<file path="config.mk">
export PLATFORM = ihp-sg13g2
export DESIGN_NAME = dmem_arbiter
export DESIGN_NICKNAME = d
export VERILOG_FILES = /design/src/rtl/dmem_arbiter.sv
export SDC_FILE = /design/constraint.sdc
export NUM_CORES = 1
export LEC_CHECK = 0
export ABC_AREA = 1
export ABC_CLOCK_PERIOD_IN_PS = 2700
export BUFFER_PORTS_ARGS = -buffer_cell sg13g2_buf_1
export CAP_MARGIN = 0
export CORE_MARGIN = 24
export CORE_UTILIZATION = 51
export CTS_BUF_LIST = sg13g2_buf_2 sg13g2_buf_4 sg13g2_buf_8
export CTS_CLUSTER_SIZE = 6
export DETAILED_ROUTE_END_ITERATION = 6
export GPL_ROUTABILITY_DRIVEN = 0
export PLACE_DENSITY = 0.95
export SKIP_LAST_GASP = 1
export SYNTH_ARGS = -nofsm -noshare
export SYNTH_HDL_FRONTEND = slang
export SYNTH_SLANG_ARGS = --single-unit
</file>
<file path="constraint.sdc">
create_clock -name clock -period 2.7 [get_ports clock]
set_input_delay 0.135 -clock clock [delete_from_list [all_inputs] [get_ports clock]]
set_output_delay 0.135 -clock clock [all_outputs]
set_load 0.02 [all_outputs]
</file>
<file path="src/rtl/dmem_arbiter.sv">
// dmem_arbiter: shares the single-ported 2048x32 data memory between the
// pipeline MEM stage (CPU, priority) and a debug/loader port (DBG, one-word
// slots granted when the CPU is idle or after a bounded starvation wait).
// Optional build macro DMEM_DBG_WPROT_EN: blocks DBG writes below WPROT_TOP
// and reports them on dbg_err; without it dbg_err is held at 0.
module dmem_arbiter #(
  parameter int unsigned STARVE_LIMIT = 8,
  parameter int unsigned WPROT_TOP    = 256
) (
  input  logic        clock,
  input  logic        reset_n,
  input  logic        cpu_req,
  input  logic        cpu_we,
  input  logic [10:0] cpu_addr,
  input  logic [31:0] cpu_wdata,
  output logic [31:0] cpu_rdata,
  output logic        cpu_stall,
  input  logic        dbg_req,
  input  logic        dbg_we,
  input  logic [10:0] dbg_addr,
  input  logic [31:0] dbg_wdata,
  output logic [31:0] dbg_rdata,
  output logic        dbg_ack,
  output logic        dbg_err,
  output logic [10:0] mem_address,
  output logic [31:0] mem_in_data,
  output logic        mem_MemWrite,
  output logic        mem_MemRead,
  input  logic [31:0] mem_out_data
);

  typedef enum logic [1:0] {
    S_CPU     = 2'd0,
    S_DBG_ACC = 2'd1,
    S_DBG_ACK = 2'd2
  } state_t;

`ifdef DMEM_DBG_WPROT_EN
  localparam bit WPROT_ON = 1'b1;
`else
  localparam bit WPROT_ON = 1'b0;
`endif

  state_t      state;
  logic [7:0]  starve_cnt;
  logic        dbg_we_q;
  logic [10:0] dbg_addr_q;
  logic [31:0] dbg_wdata_q;
  logic        dbg_blocked;
  logic        grant;
  logic        in_acc;

  // Slot decision and write-protection qualification of the latched request
  always_comb begin
    in_acc      = (state == S_DBG_ACC);
    dbg_blocked = WPROT_ON && dbg_we_q && (32'(dbg_addr_q) < WPROT_TOP);
    grant       = (state == S_CPU) && dbg_req &&
                  (!cpu_req || (starve_cnt == 8'(STARVE_LIMIT - 1)));
  end

  // Arbitration FSM, starvation counter and registered DBG responses
  always_ff @(posedge clock or negedge reset_n) begin
    if (!reset_n) begin
      state       <= S_CPU;
      starve_cnt  <= '0;
      dbg_rdata   <= '0;
      dbg_ack     <= 1'b0;
      dbg_err     <= 1'b0;
      dbg_we_q    <= 1'b0;
      dbg_addr_q  <= '0;
      dbg_wdata_q <= '0;
    end else begin
      dbg_ack <= 1'b0;
      dbg_err <= 1'b0;
      case (state)
        S_CPU: begin
          if (grant) begin
            state       <= S_DBG_ACC;
            starve_cnt  <= '0;
            dbg_we_q    <= dbg_we;
            dbg_addr_q  <= dbg_addr;
            dbg_wdata_q <= dbg_wdata;
          end else if (dbg_req && cpu_req && (starve_cnt != '1)) begin
            starve_cnt <= starve_cnt + 8'd1;
          end
        end
        S_DBG_ACC: begin
          // mem_out_data already holds the negedge read of the latched address
          if (!dbg_we_q) dbg_rdata <= mem_out_data;
          dbg_ack <= 1'b1;
          dbg_err <= dbg_blocked;
          state   <= S_DBG_ACK;
        end
        S_DBG_ACK: state <= S_CPU;
        default:   state <= S_CPU;
      endcase
    end
  end

  // Memory port mux; strobes are gated by reset so an aborted slot never writes
  always_comb begin
    cpu_rdata = mem_out_data;
    cpu_stall = in_acc && cpu_req;
    if (in_acc) begin
      mem_address  = dbg_addr_q;
      mem_in_data  = dbg_wdata_q;
      mem_MemWrite = reset_n && dbg_we_q && !dbg_blocked;
      mem_MemRead  = reset_n && !dbg_we_q;
    end else begin
      mem_address  = cpu_addr;
      mem_in_data  = cpu_wdata;
      mem_MemWrite = reset_n && cpu_req && cpu_we;
      mem_MemRead  = reset_n && cpu_req && !cpu_we;
    end
  end

endmodule

</file>
# [Word-level counts from Yosys, hierarchy flattened]
# Index checks and enable logic that the tools add are counted.
[op_classes] n_bitwise=1 muxes=9 n_eq_ne=4 reduce_logical=19 addsub=1
[op_table] operator="32-bit 2-to-1 mux" count=1
[op_table] operator="8-bit 2-to-1 mux" count=2
[op_table] operator="11-bit 2-to-1 mux" count=1
[op_table] operator="1-bit logical AND" count=10
[op_table] operator="8-bit by 1-bit adder with 8-bit output, second input constant" count=1
[op_table] operator="8-bit by 3-bit == test with 1-bit output, second input constant" count=1
[op_table] operator="8-bit != test, second input constant" count=1
[op_table] operator="2-bit AND reduction" count=3
[op_table] operator="2-bit case mux with 2 select lines" count=1
[op_table] operator="1-bit logical NOT" count=3
[op_table] operator="1-bit 2-to-1 mux" count=3
[op_table] operator="2-bit by 1-bit == test with 1-bit output, second input constant" count=1
[op_table] operator="2-bit logical NOT" count=1
[op_table] operator="2-bit 2-to-1 mux" count=1
[op_table] operator="2-bit != test, second input constant" count=1
[op_table] operator="2-bit nonzero test" count=1
[op_table] operator="1-bit logical OR" count=1
[op_table] operator="1-bit inverter" count=1
[totals] output_inout_bits=112 ff_bits=87 wordCells=41 inputBits=124

# [Depth between registers and ports, before layout]
# Gate-level depths: netlist of run 1.
[depth] ltp_word=5 depth_mapped=10 depth_no_buf=9

# [Least setup slack after synthesis of run 1]
# OpenSTA, ideal clock, no wires.
[synth_path] path_type="flip-flop to output port" from="reg state[0]" to="out mem_MemRead" path_stages_with_launch=9 n_path_buf=3 arrival_ps=940 path_slack_ps=1625 required_ps=2565 path_cell_list="dfrbpq_1 > nor2b_1 > buf_2 > inv_1 > nor2_1 > buf_4 > buf_8 > inv_1 > a21oi_1"
[synth_via] elab_chain_len=2
[synth_rtl] element="start, declared" line_no="44" source="state_t state;"
[synth_rtl] element="start signal, assigned" line_no="64" source="state <= S_CPU;"
[synth_rtl] element="start signal, assigned" line_no="78" source="state <= S_DBG_ACC;"
[synth_rtl] element="start signal, assigned" line_no="92" source="state <= S_DBG_ACK;"
[synth_rtl] element="2-bit by 1-bit == test with 1-bit output" line_no="55" source="in_acc = (state == S_DBG_ACC);"
[synth_rtl] element="1-bit 2-to-1 mux" line_no="104" source="if (in_acc) begin"
[synth_rtl] element="end, declared" line_no="28" source="output logic mem_MemRead,"
# Every way passes these cells.

# [Worst setup path in the final report of run 1]
[layout_path] from="reg state[0]" to="out mem_in_data[10]"
[layout_via] elab_chain_len=2
[layout_rtl] element="2-bit by 1-bit == test with 1-bit output" line_no="55"
[layout_rtl] element="32-bit 2-to-1 mux" line_no="104"
[layout_rtl] element="end, declared" line_no="26" source="output logic [31:0] mem_in_data,"
# Every way passes these cells.

==> results of run 1 <==
## synth_stat cells, types with 2 or more instances
cell type | count | area, sq um
inv_1 | 9 | 49.0
nor2_1 | 10 | 72.6
buf_1 | 37 | 269
nand3_1 | 3 | 27.2
nor3_2 | 2 | 32.7
nor3_1 | 3 | 27.2
xnor2_1 | 5 | 72.6
buf_8 | 4 | 94.3
dfrbpq_1 | 87 | 4260
nor2b_1 | 5 | 45.4
mux2_1 | 119 | 2160
buf_16 | 4 | 181
nand2_2 | 4 | 43.5
nand2_1 | 23 | 167
a21oi_1 | 3 | 27.2
## critical path: cells and delay by family, from the launching register on
| family | cells | cell delay [ns] |
|---|---|---|
| buffers and inverters | 4 | 0.89 |
| muxes | 1 | 0.22 |
| DFF | 1 | 0.20 |
| and+or+nand+nor | 1 | 0.20 |
## path summary, 6_finish.rpt
path                                           start                           to  slack [ns]
max                             state[0]$_DFFE_PN0P_              mem_in_data[10]        0.71
min                                 mem_out_data[16]    dbg_rdata[16]$_DFFE_PN0P_        0.02
max reg2reg                starve_cnt[0]$_DFFE_PN0P_    dbg_addr_q[7]$_DFFE_PN0P_        1.20
min reg2reg                     state[1]$_DFFE_PN0P_         state[1]$_DFFE_PN0P_        0.28
max in group asynchronous                    reset_n  dbg_wdata_q[25]$_DFFE_PN0P_        1.85
min in group asynchronous                    reset_n   dbg_wdata_q[6]$_DFFE_PN0P_        0.31
## state kept, by name, summed over array words and instances, names as in the netlist
signal and cells:
starve_cnt 8, state 2, dbg_we_q 1, dbg_wdata_q 32, dbg_rdata 32, dbg_ack 1
dbg_addr_q 11
## cell usage in the layout (no fill, tap or decap), types with 4 or more instances in the layout
master         count
buf_1            264
buf_8             16
dfrbpq_1          87
dlygate4sd3_1     58
inv_1             18
mux2_1           119
nand2_1           23
nand2_2            4
nor2_1            10
nor2b_1            5
xnor2_1            5
## logic make-up (layout without fill, tap and decap cells)
group | count (synthesis) | count (layout) | share of synthesized area [%]
multiplexers | 119 | 119 | 28.4
AND/OR/NAND/NOR | 53 | 53 | 5.93
XOR/XNOR | 5 | 5 | 0.953
flip-flops | 87 | 87 | 56.0
buffers and inverters | 57 | 358 | 8.20
AO/OA/AOI/OAI | 4 | 4 | 0.477
other | 1 | 1 | 0.0953
## cell type report
| type | count | area share, % |
|---|---|---|
| timing repair buffer | 322 | 27.7 |
| sequential | 87 | 41.2 |
| clock buffer | 17 | 3.79 |
| multi-input combinational | 181 | 26.3 |
| clock inverter | 9 | 0.473 |
| tie | 1 | 0.0701 |
| inverter | 10 | 0.543 |
## where the power goes
part	total [W]	internal [W]	switching, W
Clock	0.000779	0.000456	0.000323
Sequential	0.00245	0.00229	0.000152
Combinational	0.000954	0.000461	0.000493
Total	0.00418	0.00321	0.000968
## per-layer routing
metal,vias up,global-route usage (%),part of all wire [%],wire length (microns)
Metal5,-,0,0,0
Metal4,0,0.0936,3.8,785
Metal3,107,14.0,42,8770
Metal2,1647,24.3,54,11300
Metal1,1753,-,-,-
## metrics by stage
stage | setup WS [ns] | instances | instance area (sq um) | utilization, % | total power, W
after floorplan | 1.63 | 326 | 7610 | - | 0.00302
after CTS | 0.661 | 618 | 10200 | 71.4 | 0.00419
after global placement | 1.14 | 543 | 8960 | 62.7 | 0.00331
after detailed placement | 1.02 | 543 | 8960 | 62.7 | 0.00336
final | 0.710 | 627 | 10300 | 72.4 | 0.00418
after global routing | 0.519 | 627 | 10300 | 72.4 | 0.00434
==> tab_implementation.tex, run 1 <==
\begin{tabular}{lr}
\hline
Metric & Value \\
\hline
\multicolumn{2}{l}{\textbf{Outcome}} \\
\quad Outcome & finished, violations left \\
\quad Violated checks & max-fanout violations \\
\multicolumn{2}{l}{\textbf{Floorplan}} \\
\quad Chip Height & 170 microns \\
\quad Total Die Area & 29,000 sq um \\
\quad Taps Inserted & 0 \\
\quad Core Box Area & 14,300 sq um \\
\quad Initial Util & 53.3\% \\
\quad Boundary pin count & 236 \\
\quad Die Span X & 170 microns \\
\quad Number of standard-cell rows in the floorplan & 31 \\
\multicolumn{2}{l}{\textbf{STA}} \\
\quad Remaining max-slew budget at the tightest pin & 89.4\% \\
\quad Number of max-fanout violations in the final report & 1 \\
\quad Unrepaired setup endpoints after global routing & false \\
\quad Layout Skew & 0.00342 ns \\
\quad Actual slew at the worst max-slew pin & 0.266 ns \\
\quad Worst hold slack across all endpoints & 0.0193 ns \\
\quad Final critical delay including setup and external delays & 1.99 ns \\
\quad Highest attainable clock frequency & 0.503 GHz \\
\quad Final hold vios & 0 \\
\quad Sum Neg Setup Slack & 0 ns \\
\quad Max-slew violation count & 0 \\
\quad Post-route clock period utilization & 73.7\% \\
\quad Final number of setup-violating endpoints & 0 \\
\multicolumn{2}{l}{\textbf{Clock network}} \\
\quad CTS Root Buffer Type & buf\_4 \\
\quad Number of gates resized after cts & 0 \\
\quad Number of buffers on the longest clock path & 2 \\
\quad Clock Sink Count & 87 \\
\quad CTS Hold Bufs & 49 \\
\quad CTS tree & done \\
\quad Number of setup buffers added after CTS & 0 \\
\quad Inserted Clock Buffers & 17 \\
\quad Deepest level of the CTS H-tree & 4 \\
\quad Clock input transition at the sequential cells of the worst setup and hold paths & 0.04 ns \\
\quad Worst-skew pair later-pin latency & 0.33 ns \\
\multicolumn{2}{l}{\textbf{Yosys}} \\
\quad Post-Synthesis Net Count & 450 \\
\quad Mean instance size in the synthesized netlist & 23.4 sq um \\
\quad Seq/Total Area, Yosys & 56.0\% \\
\quad Unique masters post-synth & 23 \\
\quad Top flip-flop cell by instance count after synthesis & dfrbpq\_1 \\
\quad Number of flip-flops and latches in the synthesized netlist & 87 \\
\quad Total number of yosys warnings & 1 \\
\quad Cell Area, Synth & 7610 sq um \\
\quad Cell count after synthesis & 326 \\
\multicolumn{2}{l}{\textbf{Global routing}} \\
\quad GRT Overall Usage & 9.31\% \\
\quad Largest net degree at the start of global routing & 17 \\
\quad Vias in the first global route & 3,555 \\
\quad Antenna violations before repair & 0 \\
\quad First-pass GRT wire length & 29,200 microns \\
\quad Remaining global-route overflow & 0 \\
\multicolumn{2}{l}{\textbf{Final layout}} \\
\quad Fraction of layout cells with a size suffix above 1 & 3.99\% \\
\quad Synth-to-Final Area Change & 35.9\% \\
\quad Fillers & 559 \\
\quad Antenna Cells & 0 \\
\quad Multi-input gate area & 2720 sq um \\
\quad Register area & 4260 sq um \\
\quad Layout Nets & 744 \\
\multicolumn{2}{l}{\textbf{Routing}} \\
\quad Via density & 5.59 \\
\quad Detailed-routing iteration count for the pre-antenna-repair pass & 4 \\
\quad Routed wire length & 20,900 microns \\
\quad Post-detailed-route wirelength per cell & 33.3 microns \\
\quad 1st-iter DRT viols & 165 \\
\quad Via count & 3,507 \\
\quad Number of remaining DRC errors & 0 \\
\quad Antenna viol nets, final & 0 \\
\multicolumn{2}{l}{\textbf{Worst setup path}} \\
\quad Critical Path, Cell by Cell & nor2b\_1, buf\_1, buf\_1, buf\_1, mux2\_1, buf\_1 \\
\quad Critical setup path kind & register to output pin \\
\quad Crit path largest cell delay & 0.28 ns \\
\quad Cell mode on critical path & buf\_1 \\
\quad Kind of launch point of the worst setup path & register \\
\quad Type of destination of the critical path & output pin \\
\quad Critical Path AT & 1.85 ns \\
\quad Largest fanout on the critical path & 8 \\
\quad Depth of the most critical reg-to-reg path & 8 \\
\quad Required time at the endpoint of the critical path & 2.57 ns \\
\quad Critical path's slowest cell & buf\_1 \\
\multicolumn{2}{l}{\textbf{Power and ir drop}} \\
\quad Power per Cell Area & 404 nW/um\^{}2 \\
\quad Max rail drop VDD & 0.00630 V \\
\quad Leakage dissipation & 339 nW \\
\multicolumn{2}{l}{\textbf{Min path}} \\
\quad Hold WC Path Type & input port to register \\
\quad Min-Delay Path Depth & 2 \\
\multicolumn{2}{l}{\textbf{Job}} \\
\quad Max-cap violation count & 0 \\
\multicolumn{2}{l}{\textbf{Placed design}} \\
\quad Placed wire-length estimate & 16,200 microns \\
\quad IO Port Bufs & 234 \\
\hline
\end{tabular}
No activity file was read; power rests on OpenSTA's default activity.
==> inputs of run 2 (changes only) <==
Settings changed: ABC_CLOCK_PERIOD_IN_PS 2700 to 2000, CORE_UTILIZATION 51 to 48, PLACE_DENSITY 0.95 to 0.93.
Clock period 2.7 ns to 2 ns, I/O delays scaled along.
==> tab_implementation.tex, run 2 (synthesized netlist as in run 1, its figures left out) <==
\begin{tabular}{lr}
\hline
Metric & Value \\
\hline
\multicolumn{2}{l}{\textbf{Global routing}} \\
\quad First-pass GRT wire length & 31,400 microns \\
\quad Largest net degree at the start of global routing & 17 \\
\quad Remaining global-route overflow & 0 \\
\quad GRT Overall Usage & 9.65\% \\
\quad Antenna violations before repair & 0 \\
\quad Vias in the first global route & 3,779 \\
\multicolumn{2}{l}{\textbf{Routing}} \\
\quad 1st-iter DRT viols & 206 \\
\quad Routed wire length & 22,000 microns \\
\quad Via count & 3,645 \\
\quad Number of remaining DRC errors & 0 \\
\quad Via density & 5.59 \\
\quad Post-detailed-route wirelength per cell & 33.7 microns \\
\quad Antenna viol nets, final & 0 \\
\quad Detailed-routing iteration count for the pre-antenna-repair pass & 4 \\
\multicolumn{2}{l}{\textbf{Worst setup path}} \\
\quad Critical Path, Cell by Cell & nor2b\_1, buf\_1, buf\_2, buf\_1, mux2\_1, buf\_1 \\
\quad Reg2Reg Setup Slack & 0.58 ns \\
\quad Critical setup path kind & register to output pin \\
\quad Depth of the most critical reg-to-reg path & 8 \\
\quad Cell mode on critical path & buf\_1 \\
\quad Kind of launch point of the worst setup path & register \\
\quad Required time at the endpoint of the critical path & 1.90 ns \\
\quad Type of destination of the critical path & output pin \\
\quad Launch instance of the worst register-to-register path & starve\_cnt[0]\$\_DFFE\_PN0P\_ \\
\quad Critical Path AT & 1.75 ns \\
\quad Crit path largest cell delay & 0.25 ns \\
\quad Critical path's slowest cell & buf\_1 \\
\quad Largest fanout on the critical path & 8 \\
\quad Reg2reg end & dbg\_wdata\_q[19]\$\_DFFE\_PN0P\_ \\
\multicolumn{2}{l}{\textbf{Clock network}} \\
\quad Number of gates resized after cts & 0 \\
\quad Number of setup buffers added after CTS & 0 \\
\quad Inserted Clock Buffers & 17 \\
\quad Number of buffers on the longest clock path & 2 \\
\quad CTS tree & done \\
\quad Clock Sink Count & 87 \\
\quad Deepest level of the CTS H-tree & 4 \\
\quad Clock input transition at the sequential cells of the worst setup and hold paths & 0.03 ns \\
\quad Worst-skew pair later-pin latency & 0.33 ns \\
\quad CTS Root Buffer Type & buf\_4 \\
\multicolumn{2}{l}{\textbf{Floorplan}} \\
\quad Chip Height & 174 microns \\
\quad Initial Util & 50.0\% \\
\quad Boundary pin count & 236 \\
\quad Core Box Area & 15,200 sq um \\
\quad Number of standard-cell rows in the floorplan & 32 \\
\quad Taps Inserted & 0 \\
\quad Total Die Area & 30,300 sq um \\
\quad Die Span X & 174 microns \\
\multicolumn{2}{l}{\textbf{Final layout}} \\
\quad Leading cell type in the layout, fill and taps excluded & buf\_1 \\
\quad Final standard cell utilization of the core & 70.3\% \\
\quad Fraction of layout cells with a size suffix above 1 & 4.45\% \\
\quad Leading cell types in the layout, fill and taps excluded & buf\_1, mux2\_1, dfrbpq\_1, dlygate4sd3\_1, nand2\_1 \\
\quad Synth-to-Final Area Change & 40.6\% \\
\quad Regs by FF count & dbg\_rdata: 32 flops, dbg\_wdata\_q: 32 flops, dbg\_addr\_q: 11 flops \\
\quad Antenna Cells & 0 \\
\quad Layout Nets & 769 \\
\multicolumn{2}{l}{\textbf{STA}} \\
\quad Final hold vios & 0 \\
\quad Number of max-fanout violations in the final report & 1 \\
\quad Unrepaired setup endpoints after global routing & false \\
\quad Post-route clock period utilization & 92.3\% \\
\quad Final critical delay including setup and external delays & 1.85 ns \\
\quad Max-slew violation count & 0 \\
\quad Sum Neg Setup Slack & 0 ns \\
\quad Final number of setup-violating endpoints & 0 \\
\quad Actual slew at the worst max-slew pin & 0.314 ns \\
\quad Layout Skew & 0.00561 ns \\
\quad Remaining max-slew budget at the tightest pin & 87.5\% \\
\quad Highest attainable clock frequency & 0.542 GHz \\
\multicolumn{2}{l}{\textbf{Placed design}} \\
\quad Placed wire-length estimate & 16,100 microns \\
\quad IO Port Bufs & 234 \\
\multicolumn{2}{l}{\textbf{Power and ir drop}} \\
\quad Part of the power in the clock network & 18.6\% \\
\quad Sequential power share & 58.3\% \\
\quad Internal power contribution & 0.00436 W \\
\quad Combinational Power Share & 23.1\% \\
\quad Switching power as a share of total power & 23.1\% \\
\quad Max rail drop VDD & 0.00861 V \\
\quad NetSw & 0.00131 W \\
\quad Leakage dissipation & 382 nW \\
\quad Power per Cell Area & 529 nW/um\^{}2 \\
\multicolumn{2}{l}{\textbf{Outcome}} \\
\quad Violated checks & max-fanout violations \\
\quad Outcome & finished, violations left \\
\multicolumn{2}{l}{\textbf{Job}} \\
\quad Max-cap violation count & 0 \\
\multicolumn{2}{l}{\textbf{Min path}} \\
\quad Hold WC Path Type & input port to asynchronous set/reset pin \\
\hline
\end{tabular}
[run 2: how the worst max path moves through the flow]
stage / from / end / slack (ns) / cells after the start
after floorplan: state[0]$_DFFE_PN0P_ / mem_MemRead / 0.96 / 8
after global placement: state[0]$_DFFE_PN0P_ / mem_in_data[8] / 0.61 / 6
after detailed placement: state[0]$_DFFE_PN0P_ / mem_in_data[11] / 0.52 / 6
after CTS: state[0]$_DFFE_PN0P_ / mem_in_data[11] / 0.14 / 6
after global routing: state[0]$_DFFE_PN0P_ / mem_in_data[11] / 0.04 / 6
final: state[0]$_DFFE_PN0P_ / mem_in_data[11] / 0.15 / 6
[run 2: metrics by stage]
stage	std cells	power, W	hold WS [ns]	cell area (sq um)	setup slack, ns
after detailed placement	550	0.00453	0.273	9020	0.519
after global placement	550	0.00449	0.260	9020	0.614
final	652	0.00567	0.0411	10700	0.154
after CTS	652	0.00569	0.0350	10700	0.142
after floorplan	326	0.00408	0.197	7610	0.960
after global routing	652	0.00589	0.0362	10700	0.0361
[run 2: critical path, delay by kind of cell (launching register included)]
kind | cells | cell delay [ns]
mux | 1 | 0.22
simple gates | 1 | 0.17
flops | 1 | 0.20
buf+inv | 4 | 0.82
[run 2: final cells by class]
class | count | area (sq um)
sequential | 87 | 4260
timing repair buffer | 347 | 3220
clock buffer | 17 | 392
fill | 623 | 4510
inverter | 10 | 56.2
multi-input combinational | 181 | 2720
tie | 1 | 7.26
clock inverter | 9 | 49.0
[run 2: what timing repair did]
action	4_1_cts	5_1_grt
hold buffers	76	0
endpoints found under the hold margin	76	0
setup endpoints to repair	0	0
[run 2: power by group through the flow]
stage          clock [W]  sequential [W]  combinational [W]
6_report         0.00105         0.00330            0.00131
5_1_grt          0.00114         0.00335            0.00141
4_1_cts          0.00107         0.00330            0.00131
3_3_place_gp           0         0.00330            0.00118
2_1_floorplan          0         0.00345           0.000631
3_5_place_dp           0         0.00332            0.00121
[run 2: per-layer routing]
layer   wire length (microns)  GRT usage [%]  share of wire (%)
Metal5                      0              0                  0
Metal4                    751          0.523                3.4
Metal3                   9170           14.0                 42
Metal2                  12100           25.4                 55
==> inputs of run 3 (changes only) <==
Settings changed: ABC_CLOCK_PERIOD_IN_PS 2000 to 2170, CORE_UTILIZATION 48 to 51, PLACE_DENSITY 0.93 to 0.95.
Clock period 2 ns to 2.17 ns, I/O delays scaled along.
==> tab_implementation.tex, run 3 (synthesized netlist as in run 1, its figures left out) <==
\begin{tabular}{lr}
\hline
Metric & Value \\
\hline
\multicolumn{2}{l}{\textbf{Outcome}} \\
\quad Outcome & finished, violations left \\
\quad Violated checks & max-fanout violations \\
\multicolumn{2}{l}{\textbf{STA}} \\
\quad Sum Neg Setup Slack & 0 ns \\
\quad Final critical delay including setup and external delays & 1.89 ns \\
\quad Final number of setup-violating endpoints & 0 \\
\quad Max-slew violation count & 0 \\
\quad Layout Skew & 0.00616 ns \\
\quad Final hold vios & 0 \\
\quad Highest attainable clock frequency & 0.530 GHz \\
\quad Remaining max-slew budget at the tightest pin & 85.4\% \\
\quad Number of max-fanout violations in the final report & 1 \\
\quad Unrepaired setup endpoints after global routing & false \\
\quad Actual slew at the worst max-slew pin & 0.366 ns \\
\quad Post-route clock period utilization & 87.0\% \\
\multicolumn{2}{l}{\textbf{Worst setup path}} \\
\quad Launch instance of the worst register-to-register path & starve\_cnt[0]\$\_DFFE\_PN0P\_ \\
\quad Crit path largest cell delay & 0.26 ns \\
\quad Required time at the endpoint of the critical path & 2.06 ns \\
\quad Critical setup path kind & register to output pin \\
\quad Critical path's slowest cell & buf\_1 \\
\quad Reg2reg end & dbg\_wdata\_q[8]\$\_DFFE\_PN0P\_ \\
\quad Count of buffer and inverter cells on the critical path & 4 \\
\quad Largest fanout on the critical path & 8 \\
\quad Depth of the most critical reg-to-reg path & 8 \\
\quad Cell mode on critical path & buf\_1 \\
\quad Critical Path, Cell by Cell & nor2b\_1, buf\_2, buf\_1, buf\_1, mux2\_1, buf\_1 \\
\quad Top Family by Delay on Critical Path & buffers and inverters \\
\quad Critical Path AT & 1.78 ns \\
\quad Type of destination of the critical path & output pin \\
\quad Reg2Reg Setup Slack & 0.68 ns \\
\quad Kind of launch point of the worst setup path & register \\
\multicolumn{2}{l}{\textbf{Routing}} \\
\quad Metal4 WL & 679 microns \\
\quad Wire length the detailed router placed on Metal2 & 12,800 microns \\
\quad Antenna viol nets, final & 0 \\
\quad Via count & 3,677 \\
\quad 1st-iter DRT viols & 257 \\
\quad Detailed-routing iteration count for the pre-antenna-repair pass & 4 \\
\quad Via density & 5.68 \\
\quad Routed wire length & 22,900 microns \\
\quad Number of remaining DRC errors & 0 \\
\quad Metal3 wire len & 9470 microns \\
\quad Post-detailed-route wirelength per cell & 35.4 microns \\
\multicolumn{2}{l}{\textbf{Floorplan}} \\
\quad Die Span X & 170 microns \\
\quad Chip Height & 170 microns \\
\quad Initial Util & 53.3\% \\
\quad Boundary pin count & 236 \\
\quad Total Die Area & 29,000 sq um \\
\quad Core Box Area & 14,300 sq um \\
\quad Number of standard-cell rows in the floorplan & 31 \\
\quad Taps Inserted & 0 \\
\multicolumn{2}{l}{\textbf{Clock network}} \\
\quad Clock Sink Count & 87 \\
\quad Clock input transition at the sequential cells of the worst setup and hold paths & 0.03 ns \\
\quad Inserted Clock Buffers & 17 \\
\quad CTS Root Buffer Type & buf\_4 \\
\quad Deepest level of the CTS H-tree & 4 \\
\quad Number of buffers on the longest clock path & 2 \\
\quad Worst-skew pair later-pin latency & 0.33 ns \\
\quad CTS tree & done \\
\quad Number of gates resized after cts & 0 \\
\multicolumn{2}{l}{\textbf{Power and ir drop}} \\
\quad Combinational Power Share & 23.3\% \\
\quad Switching power as a share of total power & 24.0\% \\
\quad Sequential power share & 57.9\% \\
\quad Internal power contribution & 0.00402 W \\
\quad Part of the power in the clock network & 18.8\% \\
\quad Power per Cell Area & 495 nW/um\^{}2 \\
\quad NetSw & 0.00127 W \\
\quad Max rail drop VDD & 0.00870 V \\
\quad Leakage dissipation & 325 nW \\
\multicolumn{2}{l}{\textbf{Placed design}} \\
\quad Cell area after placement & 8990 sq um \\
\quad Placed wire-length estimate & 16,000 microns \\
\quad IO Port Bufs & 234 \\
\multicolumn{2}{l}{\textbf{Final layout}} \\
\quad Layout Nets & 764 \\
\quad Fraction of layout cells with a size suffix above 1 & 4.95\% \\
\quad Leading cell types in the layout, fill and taps excluded & buf\_1, mux2\_1, dfrbpq\_1, dlygate4sd3\_1, nand2\_1 \\
\quad Leading cell type in the layout, fill and taps excluded & buf\_1 \\
\quad Synth-to-Final Area Change & 40.2\% \\
\quad Antenna Cells & 0 \\
\quad Final std cell area, no fill & 10,700 sq um \\
\quad Regs by FF count & dbg\_rdata: 32 flops, dbg\_wdata\_q: 32 flops, dbg\_addr\_q: 11 flops \\
\multicolumn{2}{l}{\textbf{Min path}} \\
\quad Hold path start & dbg\_req \\
\quad Hold WC Path Type & input port to register \\
\quad WHS Endpoint & starve\_cnt[7]\$\_DFFE\_PN0P\_ \\
\quad Min-Delay Path Depth & 5 \\
\multicolumn{2}{l}{\textbf{Global routing}} \\
\quad Largest net degree at the start of global routing & 17 \\
\quad GRT Overall Usage & 10.4\% \\
\quad First-pass GRT wire length & 32,400 microns \\
\quad Vias in the first global route & 3,790 \\
\quad Antenna violations before repair & 0 \\
\quad Remaining global-route overflow & 0 \\
\multicolumn{2}{l}{\textbf{Job}} \\
\quad Max-cap violation count & 0 \\
\hline
\end{tabular}
-- run 3: cell count changes in the layout (fill, tap and decap cells not counted) --
cell / before / now
buf_1: 267 / 259
buf_2: 4 / 6
buf_4: 1 / 2
-- run 3: worst min-delay path, cell delays in order --
cell     delay [ns]
buf_1          0.05
inv_1          0.04
nor3_2         0.06
nand2_1        0.04
a21oi_1        0.05
-- run 3: final cells by class --
cell class,count,area (sq um)
inverters,10,56.2
clock buffers,17,392
clock inverters,9,49.0
flip-flops and latches,87,4260
repair buffers,342,3190
multi-input cells,181,2720
tie cells,1,7.26
fillers,548,3610
-- run 3: what timing repair did --
| item | in CTS | in global routing |
|---|---|---|
| hold endpoints to repair | 75 | 1 |
| hold buffers | 75 | 1 |
| setup buffers | 0 | 0 |
-- run 3: power groups by stage --
stage	clock network, W	logic (W)	registers [W]
after floorplan	0	0.000582	0.00318
after global placement	0	0.00108	0.00305
after detailed placement	0	0.00112	0.00306
after CTS	0.000988	0.00121	0.00304
after global routing	0.00107	0.00132	0.00310
final	0.000994	0.00123	0.00306
-- run 3: through the flow --
stage	total power [W]	cells	hold WS [ns]	worst slack, ns	utilization, %
after floorplan	0.00376	326	0.206	1.12	-
after global placement	0.00412	545	0.261	0.744	63.0
after detailed placement	0.00418	545	0.271	0.658	63.0
after CTS	0.00524	646	0.0000490	0.299	74.6
after global routing	0.00549	647	0.0597	0.133	74.7
final	0.00528	647	0.0570	0.282	74.7
-- run 3: per-layer routing --
metal / share of wire, % / global-route usage [%] / vias up
Metal1: - / - / 1788
Metal2: 56 / 28.4 / 1766
Metal3: 41 / 14.7 / 121
Metal4: 3.0 / 0.156 / 2
Metal5: 0 / 0 / -
-- run 3: how the worst max path moves through the flow --
stage,end,start,cells after the start
after floorplan,mem_MemRead,state[0]$_DFFE_PN0P_,8
after global placement,dbg_wdata_q[8]$_DFFE_PN0P_,starve_cnt[0]$_DFFE_PN0P_,8
after detailed placement,mem_in_data[3],state[0]$_DFFE_PN0P_,6
after CTS,mem_in_data[3],state[0]$_DFFE_PN0P_,6
after global routing,mem_in_data[8],state[0]$_DFFE_PN0P_,6
final,mem_in_data[8],state[0]$_DFFE_PN0P_,6
